$ cat config.mk
export PLATFORM = asap7
export DESIGN_NAME = minibyte_bus_arbiter
export DESIGN_NICKNAME = d
export VERILOG_FILES = /design/src/rtl/minibyte_bus_pkg.sv /design/src/rtl/minibyte_rr_picker.sv /design/src/rtl/minibyte_bus_arbiter.sv
export SDC_FILE = /design/constraint.sdc
export NUM_CORES = 1
export LEC_CHECK = 0
export ABC_CLOCK_PERIOD_IN_PS = 180
export BUFFER_PORTS_ARGS = -buffer_cell BUFx4_ASAP7_75t_R
export CORE_ASPECT_RATIO = 1.5
export CORE_MARGIN = 1.5
export CORE_UTILIZATION = 51
export CORNER = BC
export DETAILED_ROUTE_END_ITERATION = 7
export PLACE_DENSITY = 0.82
export SYNTH_ARGS = -nofsm -noshare
export SYNTH_HDL_FRONTEND = slang
export SYNTH_SLANG_ARGS = --single-unit
$ cat constraint.sdc
# times in ps, capacitances in fF
create_clock -name clk_in -period 180 [get_ports clk_in]
set_clock_uncertainty 10 [all_clocks]
set_input_delay 9 -clock clk_in [delete_from_list [all_inputs] [get_ports clk_in]]
set_output_delay 9 -clock clk_in [all_outputs]
set_load 2 [all_outputs]
$ cat src/rtl/minibyte_bus_pkg.sv
// Shared definitions for the minibyte external bus arbiter: bus widths,
// FSM state encoding and requester IDs.
package minibyte_bus_pkg;

   localparam int ADDR_W = 8;
   localparam int DATA_W = 8;

   typedef enum logic [1:0] {
      IDLE   = 2'd0,
      ACCESS = 2'd1,
      DONE   = 2'd2
   } arb_state_e;

   localparam logic REQ_CPU = 1'b0;
   localparam logic REQ_LDR = 1'b1;

endpackage

$ cat src/rtl/minibyte_rr_picker.sv
// Combinational 2-way round-robin picker: the requester that was not
// granted last wins a tie; lock_mask removes requesters from consideration.
module minibyte_rr_picker
   import minibyte_bus_pkg::*;
(
   input  logic [1:0] req,
   input  logic       last_grant,
   input  logic [1:0] lock_mask,
   output logic       valid,
   output logic       winner
);

   logic [1:0] eligible;

   assign eligible = req & lock_mask;

   always_comb begin
      valid  = |eligible;
      winner = REQ_CPU;
      if (&eligible) begin
         winner = ~last_grant;
      end else if (eligible[1]) begin
         winner = REQ_LDR;
      end
   end

endmodule

$ cat src/rtl/minibyte_bus_arbiter.sv
// Round-robin owner of the single external 8-bit bus shared by the CPU and
// the loader/debug port. Optional bus locking: define MINIBYTE_ARB_LOCK_EN.
module minibyte_bus_arbiter
   import minibyte_bus_pkg::*;
#(
   parameter int WAIT_CYCLES = 1,
   parameter int CNT_W       = 4
) (
   input  logic              clk_in,
   input  logic              rst_in,
   input  logic              req_0,
   input  logic              req_1,
   input  logic [ADDR_W-1:0] addr_0,
   input  logic [ADDR_W-1:0] addr_1,
   input  logic [DATA_W-1:0] wdata_0,
   input  logic [DATA_W-1:0] wdata_1,
   input  logic              we_0,
   input  logic              we_1,
   input  logic              lock_0,
   input  logic              lock_1,
   output logic              gnt_0,
   output logic              gnt_1,
   output logic              ack_0,
   output logic              ack_1,
   output logic [DATA_W-1:0] rdata,
   output logic [ADDR_W-1:0] bus_addr_out,
   output logic [DATA_W-1:0] bus_data_out,
   output logic              bus_we_out,
   input  logic [DATA_W-1:0] bus_data_in
);

   localparam logic [1:0] ST_IDLE   = IDLE;
   localparam logic [1:0] ST_ACCESS = ACCESS;
   localparam logic [1:0] ST_DONE   = DONE;

   logic [1:0]        state;
   logic              owner;
   logic              last_grant;
   logic [CNT_W-1:0]  cnt;
   logic [ADDR_W-1:0] addr_q;
   logic [DATA_W-1:0] wdata_q;
   logic              we_q;
   logic [DATA_W-1:0] rdata_q;

   logic [1:0]        lock_mask;
   logic              pick_valid;
   logic              pick_winner;
   logic              in_access;
   logic              in_done;

`ifdef MINIBYTE_ARB_LOCK_EN
   logic lock_flag;
   logic owner_lock;

   // The lock only holds while the owner keeps its lock line up, so an IDLE
   // cycle with the line low releases the bus in that same cycle.
   assign owner_lock = (owner == REQ_LDR) ? lock_1 : lock_0;
   assign lock_mask  = (lock_flag && owner_lock) ?
                       ((owner == REQ_LDR) ? 2'b10 : 2'b01) : 2'b11;

   always_ff @(posedge clk_in) begin
      if (rst_in) begin
         lock_flag <= 1'b0;
      end else if (state == ST_DONE) begin
         lock_flag <= owner_lock;
      end else if (state == ST_IDLE && !owner_lock) begin
         lock_flag <= 1'b0;
      end
   end
`else
   logic unused_lock;

   assign unused_lock = lock_0 ^ lock_1;
   assign lock_mask   = 2'b11;
`endif

   minibyte_rr_picker u_picker (
      .req        ({req_1, req_0}),
      .last_grant (last_grant),
      .lock_mask  (lock_mask),
      .valid      (pick_valid),
      .winner     (pick_winner)
   );

   // The winner's request is latched in IDLE so the requester-side inputs
   // are don't-care for the rest of the transaction.
   always_ff @(posedge clk_in) begin
      if (rst_in) begin
         state      <= ST_IDLE;
         owner      <= REQ_CPU;
         last_grant <= REQ_LDR;
         cnt        <= '0;
         addr_q     <= '0;
         wdata_q    <= '0;
         we_q       <= 1'b0;
         rdata_q    <= '0;
      end else begin
         case (state)
            ST_IDLE: begin
               if (pick_valid) begin
                  owner   <= pick_winner;
                  addr_q  <= (pick_winner == REQ_LDR) ? addr_1  : addr_0;
                  wdata_q <= (pick_winner == REQ_LDR) ? wdata_1 : wdata_0;
                  we_q    <= (pick_winner == REQ_LDR) ? we_1    : we_0;
                  cnt     <= CNT_W'(WAIT_CYCLES);
                  state   <= ST_ACCESS;
               end
            end
            ST_ACCESS: begin
               if (cnt != '0) begin
                  cnt <= cnt - CNT_W'(1);
               end else begin
                  rdata_q    <= bus_data_in;
                  last_grant <= owner;
                  state      <= ST_DONE;
               end
            end
            ST_DONE: begin
               state <= ST_IDLE;
            end
            default: begin
               state <= ST_IDLE;
            end
         endcase
      end
   end

   assign in_access = (state == ST_ACCESS);
   assign in_done   = (state == ST_DONE);

   assign bus_addr_out = in_access ? addr_q  : '0;
   assign bus_data_out = in_access ? wdata_q : '0;
   assign bus_we_out   = in_access && we_q;

   assign gnt_0 = (in_access || in_done) && (owner == REQ_CPU);
   assign gnt_1 = (in_access || in_done) && (owner == REQ_LDR);
   assign ack_0 = in_done && (owner == REQ_CPU);
   assign ack_1 = in_done && (owner == REQ_LDR);
   assign rdata = rdata_q;

endmodule

==> results of run 1 <==
==> worst paths after layout <==
path | end | slack [ps] | start | cells past startpoint
worst min register to register | wdata_q[2]$_SDFFE_PP0P_ | 37 | wdata_q[2]$_SDFFE_PP0P_ | 2
worst min-delay path | wdata_q[0]$_SDFFE_PP0P_ | 2 | wdata_1[0] | 4
worst max-delay path | bus_addr_out[4] | 3 | state[1]$_SDFFE_PP0P_ | 4
worst max register to register | wdata_q[5]$_SDFFE_PP0P_ | 6 | state[1]$_SDFFE_PP0P_ | 6
==> metal layers <==
| metal | up-vias | wire length, µm | track usage [%] | share of wire, % |
|---|---|---|---|---|
| M1 | 959 | - | - | - |
| M6 | 0 | 0 | 0 | 0 |
| M5 | 0 | 50 | 3.75 | 7.4 |
| M3 | 139 | 345 | 15.9 | 51 |
| M7 | - | 0 | 0 | 0 |
| M4 | 46 | 70 | 3.47 | 10 |
| M2 | 1232 | 210 | 14.5 | 31 |
==> Yosys cell counts (all sizes together) <==
cell type / instances / area, µm²
NAND3: 1 / 0.292
DFFHQN: 33 / 9.62
OR4: 2 / 0.204
AND3: 4 / 0.350
INV: 16 / 0.714
OA21: 4 / 0.408
AND2: 3 / 0.321
NOR2: 18 / 1.57
OR2: 8 / 0.700
AOI21: 38 / 4.43
AO21: 19 / 1.68
BUF: 16 / 2.04
NAND2: 5 / 0.437
OA211: 26 / 3.03
AND4: 2 / 0.219
OAI21: 4 / 0.467
OR3: 2 / 0.175
==> area by class of cell <==
class	count	area, µm²
Timing Repair Buffer	138	13.2
Tap cell	64	1.87
Clock buffer	8	0.904
Sequential cell	33	9.64
Multi-Input combinational cell	136	14.6
Fill cell	232	9.96
Inverter	16	0.729
==> through the flow <==
| stage | power, mW | hold slack [ps] | std cells | area, µm² | util (%) |
|---|---|---|---|---|---|
| after detailed placement | 0.683 | 21.1 | 333 | 35.0 | 68.8 |
| after global routing | 0.971 | 0.0822 | 395 | 40.9 | 80.4 |
| after global placement | 0.681 | 20.8 | 333 | 35.0 | 68.8 |
| after floorplan | 0.604 | 3.10 | 201 | 26.7 | - |
| final | 0.944 | 2.35 | 395 | 40.9 | 80.4 |
| after CTS | 0.918 | 0.799 | 383 | 39.2 | 77.0 |
==> registers in the layout (all words and copies together), names as in the netlist <==
| name | count |
|---|---|
| cnt | 4 |
| rdata | 8 |
| addr_q | 8 |
| last_grant | 1 |
| owner | 1 |
| state | 2 |
| we_q | 1 |
| wdata_q | 8 |
==> logic make-up (layout without fill, tap and decap cells) <==
logic type / after synthesis / in the layout / share of synthesized area [%]
compound gates: 91 / 91 / 37.6
simple gates: 45 / 45 / 16.0
flops: 33 / 33 / 36.1
buf+inv: 32 / 162 / 10.3
==> where the power goes <==
group	total (mW)	internal [mW]	switching [mW]
clock	0.215	0.119	0.0955
sequential	0.361	0.334	0.0268
combinational	0.368	0.196	0.173
==> critical path, stage by stage, from the launching register on <==
cell	delay (ps)
DFFHQNx2	54
NAND2x2	21
BUFx6f	20
NOR2x1	9
BUFx4f	15
==> repair_timing <==
action / in CTS / in global routing
endpoints found under the hold margin: 21 / 7
hold buffers: 40 / 7
endpoints found under the setup margin: 19 / 23
pin swaps: 0 / 3
setup buffers: 2 / 3
gates resized for setup: 8 / 32
gates cloned: 0 / 2
==> results by group, run 1 <==
Timing
  – Final Max Slew Viols: 0
  – Setup TNS: 0 ps
  – Achievable Freq: roughly 5.6 GHz
  – Rel. slew slack: 81.5%
  – Setup violators final: 0
  – RSZ-0062 raised after global routing: true
  – Final period util: 98.5%
  – PnR worst setup slack: 2.73 ps
  – Final hold vios: 0
  – Worst-Margin Slew: 59.2 ps
  – Final min period: about 180 ps

Pwr
  – PwrDens: around 23000 nW/µm²
  – Pleak: 26.0 nW
  – Maximum vdd drop: around 0.017 V

Floorplan
  – Initial Util: 52.4%
  – Rows: 32
  – Horiz. Die Dim: 8.90 µm
  – Core box area: 50.9 µm²
  – Area of the die: 106 µm²
  – Die H: 11.9 µm
  – IO Count: 77

Global routing
  – Gr usage total: 7.70%
  – Number of global-route vias before repair: 2250
  – Grt ovf: 0
  – First-pass GRT wire length: 1.03 mm
  – Largest net degree at the start of global routing: 22

Logic synthesis
  – Register area share after synthesis: about 36%
  – Yosys warning count: 1
  – Cells after Synth: 201
  – Synth cell types: 24
  – Synth Cell Area: approximately 27 µm²
  – Syn Area/Cell: 0.133 µm²
  – Post-synth net total: around 250
  – FF+latch count, synth: 33

Routing
  – Routed WL: 676 µm
  – TritonRoute pass-1 iters: 3
  – DR vias/cell: roughly 6
  – Initial DRC Count: between 50 and 60
  – DR DRC count: 0
  – Routed Antenna Nets: 0
  – Vias: 2376
  – DR WL/cell: 1.71 µm

Job
  – Max Cap Violations: 0

Clocking
  – Num CTS Buffers: 5
  – TritonCTS clock tree: done
  – Deepest level of the CTS H-tree: 2
  – Clock Latency Late Sink: 38 ps
  – Clk slew on worst S/H paths: 23 ps
  – CTS Buffer Depth: 2
  – Clock Sinks: 33
  – Root buf cell: BUFx2

Critical path
  – WP data arrival: 158 ps
  – Critical path peak fanout: 6
  – CP Capture Type: output port
  – WP data required: 161 ps
  – Crit path launch type: flip-flop
  – Critical path type: reg2out

Placement
  – IO Port Bufs: 74
  – Gpl congestion: 0.534
  – Setup WS pre-CTS: 10.8 ps
  – DP HPWL: roughly 460 µm

Cells and area
  – Most frequent cells in the layout: 55 x BUFx4, 53 x BUFx2, 38 x AOI21x1, 32 x DFFHQNx1, 26 x OA211x2
  – Share of cells above drive strength 1: 59.8%
  – Nets@finish: 378
  – Commonest non-fill, non-tap cell in the layout: BUFx4
  – Ant diodes: 0
  – Syn-to-layout area delta: 53.4%

Outcome
  – Outcome: finished clean

Min path
  – HP Class: in2reg
Power figures use the tool's default switching activity.
==> inputs of run 2 (changes only) <==
ABC_CLOCK_PERIOD_IN_PS = 182   (was 180)
CTS_CLUSTER_DIAMETER = 10   (was not set)
MAX_ROUTING_LAYER = M5   (was not set)
clock period = 182 ps   (was 180 ps; I/O delays follow)
==> run 2 against run 1 <==
  * Hold slack worse by 0.26 ps
  * Design area shrank 5.5%
  * Setup slack lost 0.23 ps
  * Combinational power down 9.0%
  * Critical path depth up 1
  * Count of clock-buffer cells in the layout shrank 1
  * Sequential cell count did not move
  * Largest power group is now registers
  * Highest routed layer unchanged
==> results by group, run 2 (synthesis results as in run 1) <==
Pwr
  – Flop pwr share: 42.4% (+4.1 points)
  – Maximum vdd drop: 0.0144 V (-13%)
  – Total Power: 0.837 mW (-11%)
  – Power share of the clock group: 17.6% (-5.1 points)
  – Comb power frac: 40.0% (+1.0 points)
  – Sw Pwr: 0.275 mW (-6.7%)
  – Sw frac: 32.8% (+1.6 points)
  – Pleak: 23.8 nW (-8.5%)
  – Power Internal: 0.562 mW (-13%)
  – PwrDens: 21700 nW/µm² (-6.1%)

Critical path
  – WP data arrival: 198 ps (+40 ps)
  – Critical path type: reg2reg
  – WP data required: 201 ps (+40 ps)
  – R2R Setup Slk: 2 ps (-3 ps)
  – CP Capture Type: flip-flop
  – Crit path launch type: flip-flop
  – Critical path peak fanout: 18 (+12)

Timing
  – Achievable Freq: 5.57 GHz
  – Rel. slew slack: 69.9% (-12 points)
  – Final min period: roughly 180 ps
  – RSZ-0062 raised after global routing: true
  – Final Max Slew Viols: 0 (unchanged)
  – Setup violators final: 0 (unchanged)
  – Final hold vios: 0 (unchanged)
  – Worst-Margin Slew: 96.2 ps (+37.0 ps)
  – Final period util: 98.6%
  – PnR worst setup slack: 2.50 ps (-0.227 ps)

Routing
  – DR WL/cell: 1.70 µm (-0.76%)
  – Initial DRC Count: 68 (+24%)
  – TritonRoute pass-1 iters: 3 (unchanged)
  – DR DRC count: 0 (unchanged)
  – M2 wire length: 210 µm (unchanged)
  – M4 WL: 58 µm (-17%)
  – Vias: 2233 (-6.0%)
  – Routed Antenna Nets: 0 (unchanged)
  – DR vias/cell: 5.91 (-1.8%)
  – Detail Route M3 WL: 313 µm (-9.3%)
  – Routed WL: 642 µm (-5.0%)

Clocking
  – Clock Latency Late Sink: 37 ps (about the same)
  – Clk slew on worst S/H paths: 23 ps (about the same)
  – TritonCTS clock tree: done
  – CTS Buffer Depth: 2 (unchanged)
  – Num CTS Buffers: 5 (unchanged)
  – Root buf cell: BUFx2
  – Deepest level of the CTS H-tree: 2 (unchanged)
  – Clock Sinks: 33 (unchanged)

Floorplan
  – IO Count: 77 (unchanged)
  – Initial Util: 52.4% (unchanged)
  – Rows: 32 (unchanged)
  – Core box area: 50.9 µm² (unchanged)
  – Die H: 11.9 µm (unchanged)
  – Area of the die: 106 µm² (unchanged)
  – Horiz. Die Dim: 8.90 µm (unchanged)

Placement
  – Gpl congestion: 0.543 (+1.7%)
  – IO Port Bufs: 74 (unchanged)
  – Setup WS pre-CTS: 10.7 ps (-0.127 ps)
  – DP HPWL: 464 µm (+0.98%)

Cells and area
  – Most frequent cells in the layout: 69 x BUFx4, 42 x BUFx2, 38 x AOI21x1, 32 x DFFHQNx1, 26 x OA211x2
  – Fill count: 266 (+15%)
  – Share of cells above drive strength 1: 56.4% (-3.4 points)
  – Nets@finish: 362 (-4.2%)
  – Ant diodes: 0 (unchanged)
  – Commonest non-fill, non-tap cell in the layout: BUFx4
  – Syn-to-layout area delta: 44.9%

Job
  – Max Cap Violations: 0 (unchanged)

Outcome
  – Outcome: finished clean

Global routing
  – First-pass GRT wire length: 1.04 mm (+0.39%)
  – Largest net degree at the start of global routing: 22 (unchanged)
  – Number of global-route vias before repair: 2279 (+1.3%)
  – Gr usage total: 10.1% (+2.4 points)
  – Grt ovf: 0 (unchanged)

Min path
  – HP Class: in2reg
-- run 2: changes by cell type in the layout (fill, tap and decap cells not counted), sizes merged --
cell / previous run / this run
BUF: 146 / 129
-- run 2: stage by stage --
stage / util, % / instances / instance area, µm² / TNS [ps] / hold slack, ps
after floorplan: - / 201 / 26.7 / 0 / 3.20
after global placement: 68.6 / 332 / 34.9 / 0 / 20.9
after detailed placement: 68.6 / 332 / 34.9 / 0 / 21.1
after CTS: 75.4 / 376 / 38.4 / 0 / 1.56
after global routing: 76.0 / 378 / 38.6 / -19.6 / 0.339
final: 76.0 / 378 / 38.6 / 0 / 2.09
-- run 2: timing repair --
item | in CTS | in global routing
gates cloned | 0 | 1
setup buffers | 1 | 1
endpoints found under the setup margin | 19 | 12
hold endpoints to repair | 21 | 0
hold buffers | 36 | 0
pin swaps | 0 | 0
gates resized for setup | 8 | 7
-- run 2: worst max-delay path: stages, from the launching register on --
cell and delay [ps]:
DFFHQNx2 53, BUFx3 17, AND2x4 14, OAI21x1 33
AO21x1 28, AOI21x1 9
-- run 2: per-layer routing --
metal / GRT usage, % / vias up / share of wire, %
M6: - / 0 / 0
M3: 15.4 / 126 / 49
M4: 3.27 / 44 / 9.0
M2: 14.3 / 1137 / 33
M1: - / 926 / -
M5: 5.02 / 0 / 9.3
M7: - / - / 0
-- run 2: final timing paths --
kind / from / cells past startpoint / endpoint
worst min-delay path: bus_data_in[4] / 3 / rdata[4]$_SDFFE_PP0P_
worst max-delay path: state[1]$_SDFFE_PP0P_ / 5 / wdata_q[4]$_SDFFE_PP0P_
worst min register to register: addr_q[6]$_SDFFE_PP0P_ / 2 / addr_q[6]$_SDFFE_PP0P_
worst max register to register: state[1]$_SDFFE_PP0P_ / 5 / wdata_q[4]$_SDFFE_PP0P_
-- run 2: power by group through the flow --
stage	combinational (mW)	sequential, mW	clock, mW
2_1_floorplan	0.233	0.364	0
3_3_place_gp	0.307	0.365	0
3_5_place_dp	0.309	0.365	0
4_1_cts	0.332	0.355	0.147
5_1_grt	0.350	0.357	0.155
6_report	0.335	0.355	0.147
-- run 2: cell type report --
type	count	area [µm²]	area share, %
timing repair buffer	122	11.5	29.8
tap	64	1.87	4.83
sequential	33	9.64	24.9
multi-input combinational	136	14.3	37.1
inverter	16	0.729	1.89
clock buffer	7	0.554	1.43
==> inputs of run 3 (changes only) <==
CELL_PAD_IN_SITES_DETAIL_PLACEMENT = 2   (was not set)
CELL_PAD_IN_SITES_GLOBAL_PLACEMENT = 2   (was not set)
CORE_MARGIN = not set   (was 1.5)
CORE_UTILIZATION = 31   (was 51)
PLACE_DENSITY = not set   (was 0.82)
PLACE_DENSITY_LB_ADDON = 0.1   (was not set)
==> run 3 against run 2 <==
  * Via count increased by 5.4%
  * Core utilization down 27 points
  * Register-to-register slack better by 3 ps
  * Setup slack worse by 1.9 ps
  * Combinational power increased by 6.0%
  * Design area grew 6.3%
  * Critical endpoint is now bus_addr_out[5]
  * Largest power group unchanged
==> results by group, run 3 (synthesis results as in run 1) <==
Global routing
  – Number of global-route vias before repair: 2598 (+14%)
  – First-pass GRT wire length: 1.24 mm (+20%)
  – Gr usage total: 10.1% (+0.079 points)
  – Grt ovf: 0 (unchanged)
  – Largest net degree at the start of global routing: 22 (unchanged)

Timing
  – Setup TNS: 0 ps (unchanged)
  – Setup violators final: 0 (unchanged)
  – Rel. slew slack: 69.5% (-0.43 points)
  – Final hold vios: 0 (unchanged)
  – Achievable Freq: 5.51 GHz (-1.0%)
  – Final Max Slew Viols: 0 (unchanged)
  – Final min period: 181 ps (+1.86 ps)
  – Worst-Margin Slew: 97.6 ps (+1.39 ps)
  – Final period util: 99.6% (+1.0 points)
  – RSZ-0062 raised after global routing: true

Placement
  – DP HPWL: 534 µm (+15%)
  – Gpl congestion: 0.529 (-2.7%)
  – Placed inst area: 35.7 µm² (+2.3%)
  – IO Port Bufs: 74 (unchanged)

Critical path
  – Worst r2r src: state[1]$_SDFFE_PP0P_
  – Max incr delay on CP: 51 ps (-2 ps)
  – Crit path launch: state[1]$_SDFFE_PP0P_
  – WP data arrival: 162 ps (-36 ps)
  – Critical path type: reg2out
  – WP data required: 163 ps (-38 ps)
  – CP endpoint: bus_addr_out[5]
  – CP Capture Type: output port
  – CP Cell Sequence: NAND2x2 -> BUFx6f -> NOR2x1 -> BUFx4
  – Reg2Reg Depth: 5 (unchanged)
  – Crit path launch type: flip-flop
  – Cell at the slowest stage of the critical path: DFFHQNx2
  – R2R Setup Slk: 5 ps (+3 ps)
  – Critical path peak fanout: 13 (-5)
  – Crit Reg-Reg Endpoint: addr_q[3]$_SDFFE_PP0P_

Floorplan
  – Core box area: 83.1 µm² (+63%)
  – Area of the die: 128 µm² (+21%)
  – Horiz. Die Dim: 9.57 µm (+7.5%)
  – Initial Util: 32.1% (-20 points)
  – IO Count: 77 (unchanged)
  – Die H: 13.4 µm (+13%)
  – Rows: 41 (+28%)

Clocking
  – Clk slew on worst S/H paths: 16 ps (-7 ps)
  – Clock Latency Late Sink: 40 ps (+3 ps)
  – Num CTS Buffers: 5 (unchanged)
  – CTS Buffer Depth: 2 (unchanged)
  – Root buf cell: BUFx4
  – TritonCTS clock tree: done
  – Clock Sinks: 33 (unchanged)
  – Deepest level of the CTS H-tree: 2 (unchanged)

Cells and area
  – Ant diodes: 0 (unchanged)
  – Nets@finish: 386 (+6.6%)
  – Share of cells above drive strength 1: 59.6% (+3.2 points)
  – Multi-input gate area: 14.3 µm² (unchanged)
  – Register area: 9.64 µm² (unchanged)
  – Fill count: 592 (+120%)
  – Syn-to-layout area delta: 54.0%
  – Most frequent cells in the layout: 74 x BUFx4, 57 x BUFx2, 38 x AOI21x1, 32 x DFFHQNx1, 26 x OA211x2
  – Commonest non-fill, non-tap cell in the layout: BUFx4
  – Final non-filler cell area: 41.1 µm² (+6.3%)

Routing
  – DR vias/cell: 5.59 (-5.4%)
  – Initial DRC Count: 47 (-31%)
  – TritonRoute pass-1 iters: 2 (-1)
  – Vias: 2353 (+5.4%)
  – DR DRC count: 0 (unchanged)
  – Routed Antenna Nets: 0 (unchanged)
  – DR WL/cell: 1.78 µm (+4.6%)
  – Routed WL: 748 µm (+17%)

Min path
  – HP Class: in2reg

Pwr
  – Total Power: 0.896 mW (+7.1%)
  – PwrDens: 21800 nW/µm² (+0.71%)
  – Maximum vdd drop: 0.00387 V (-73%)
  – Pleak: 25.0 nW (+5.2%)

Outcome
  – Outcome: finished clean

Job
  – Max Cap Violations: 0 (unchanged)
==> run 3: changes by cell type in the layout (fill, tap and decap cells not counted), sizes merged <==
| cell | change |
|---|---|
| INV | +1 |
| BUF | +24 |
==> run 3: repair_timing <==
action                                  CTS  global route
endpoints found under the hold margin    26             1
gates cloned                              0             0
endpoints found under the setup margin   19            19
gates resized for setup                   7             5
setup buffers                             2             1
hold buffers                             55             1
==> run 3: worst min path at each step <==
stage / from / to / slack, ps / cells past startpoint
2_1_floorplan: addr_0[5] / addr_q[5]$_SDFFE_PP0P_ / 3 / 2
3_3_place_gp: wdata_0[3] / wdata_q[3]$_SDFFE_PP0P_ / 21 / 3
3_5_place_dp: addr_0[2] / addr_q[2]$_SDFFE_PP0P_ / 21 / 3
4_1_cts: wdata_1[2] / wdata_q[2]$_SDFFE_PP0P_ / 0.009 / 4
5_1_grt: wdata_1[5] / wdata_q[5]$_SDFFE_PP0P_ / 0.1 / 4
6_report: addr_1[7] / addr_q[7]$_SDFFE_PP0P_ / 1 / 4
==> run 3: power by group <==
| part | switching, mW | internal (mW) | leakage (nW) |
|---|---|---|---|
| sequential | 0.0245 | 0.332 | 5.34 |
| combinational | 0.167 | 0.188 | 19.1 |
| clock | 0.0954 | 0.0888 | 0.560 |
| total | 0.287 | 0.609 | 25.0 |
==> run 3: layer usage <==
| layer | part of all wire [%] | track usage, % | vias up | wire length, µm |
|---|---|---|---|---|
| M1 | - | - | 975 | - |
| M2 | 33 | 13.8 | 1232 | 245 |
| M3 | 54 | 17.5 | 107 | 401 |
| M4 | 8.4 | 3.22 | 39 | 63 |
| M5 | 4.9 | 2.91 | 0 | 37 |
| M6 | 0 | - | 0 | 0 |
| M7 | 0 | - | - | 0 |
==> run 3: stage by stage <==
step,utilization [%],cells,setup WS [ps],hold slack (ps)
floorplan,-,201,16.4,3.20
global placement,43.0,354,9.68,21.0
detailed placement,43.0,354,8.71,21.2
CTS,49.1,419,0.338,0.00950
global route,49.4,421,-3.75,0.147
finish,49.4,421,0.640,0.974
==> run 3: layout make-up <==
type / count / share of cell area, %
inverter: 16 / 1.77
multi-input combinational: 136 / 34.9
timing repair buffer: 146 / 32.1
tap: 82 / 5.82
clock buffer: 7 / 1.70
clock inverter: 1 / 0.177
sequential: 33 / 23.5
==> run 3: critical path, delay by kind of cell (launching register included) <==
kind,cells,cell delay (ps)
AND/OR/NAND/NOR,2,24
buffers and inverters,2,40
flip-flops,1,51
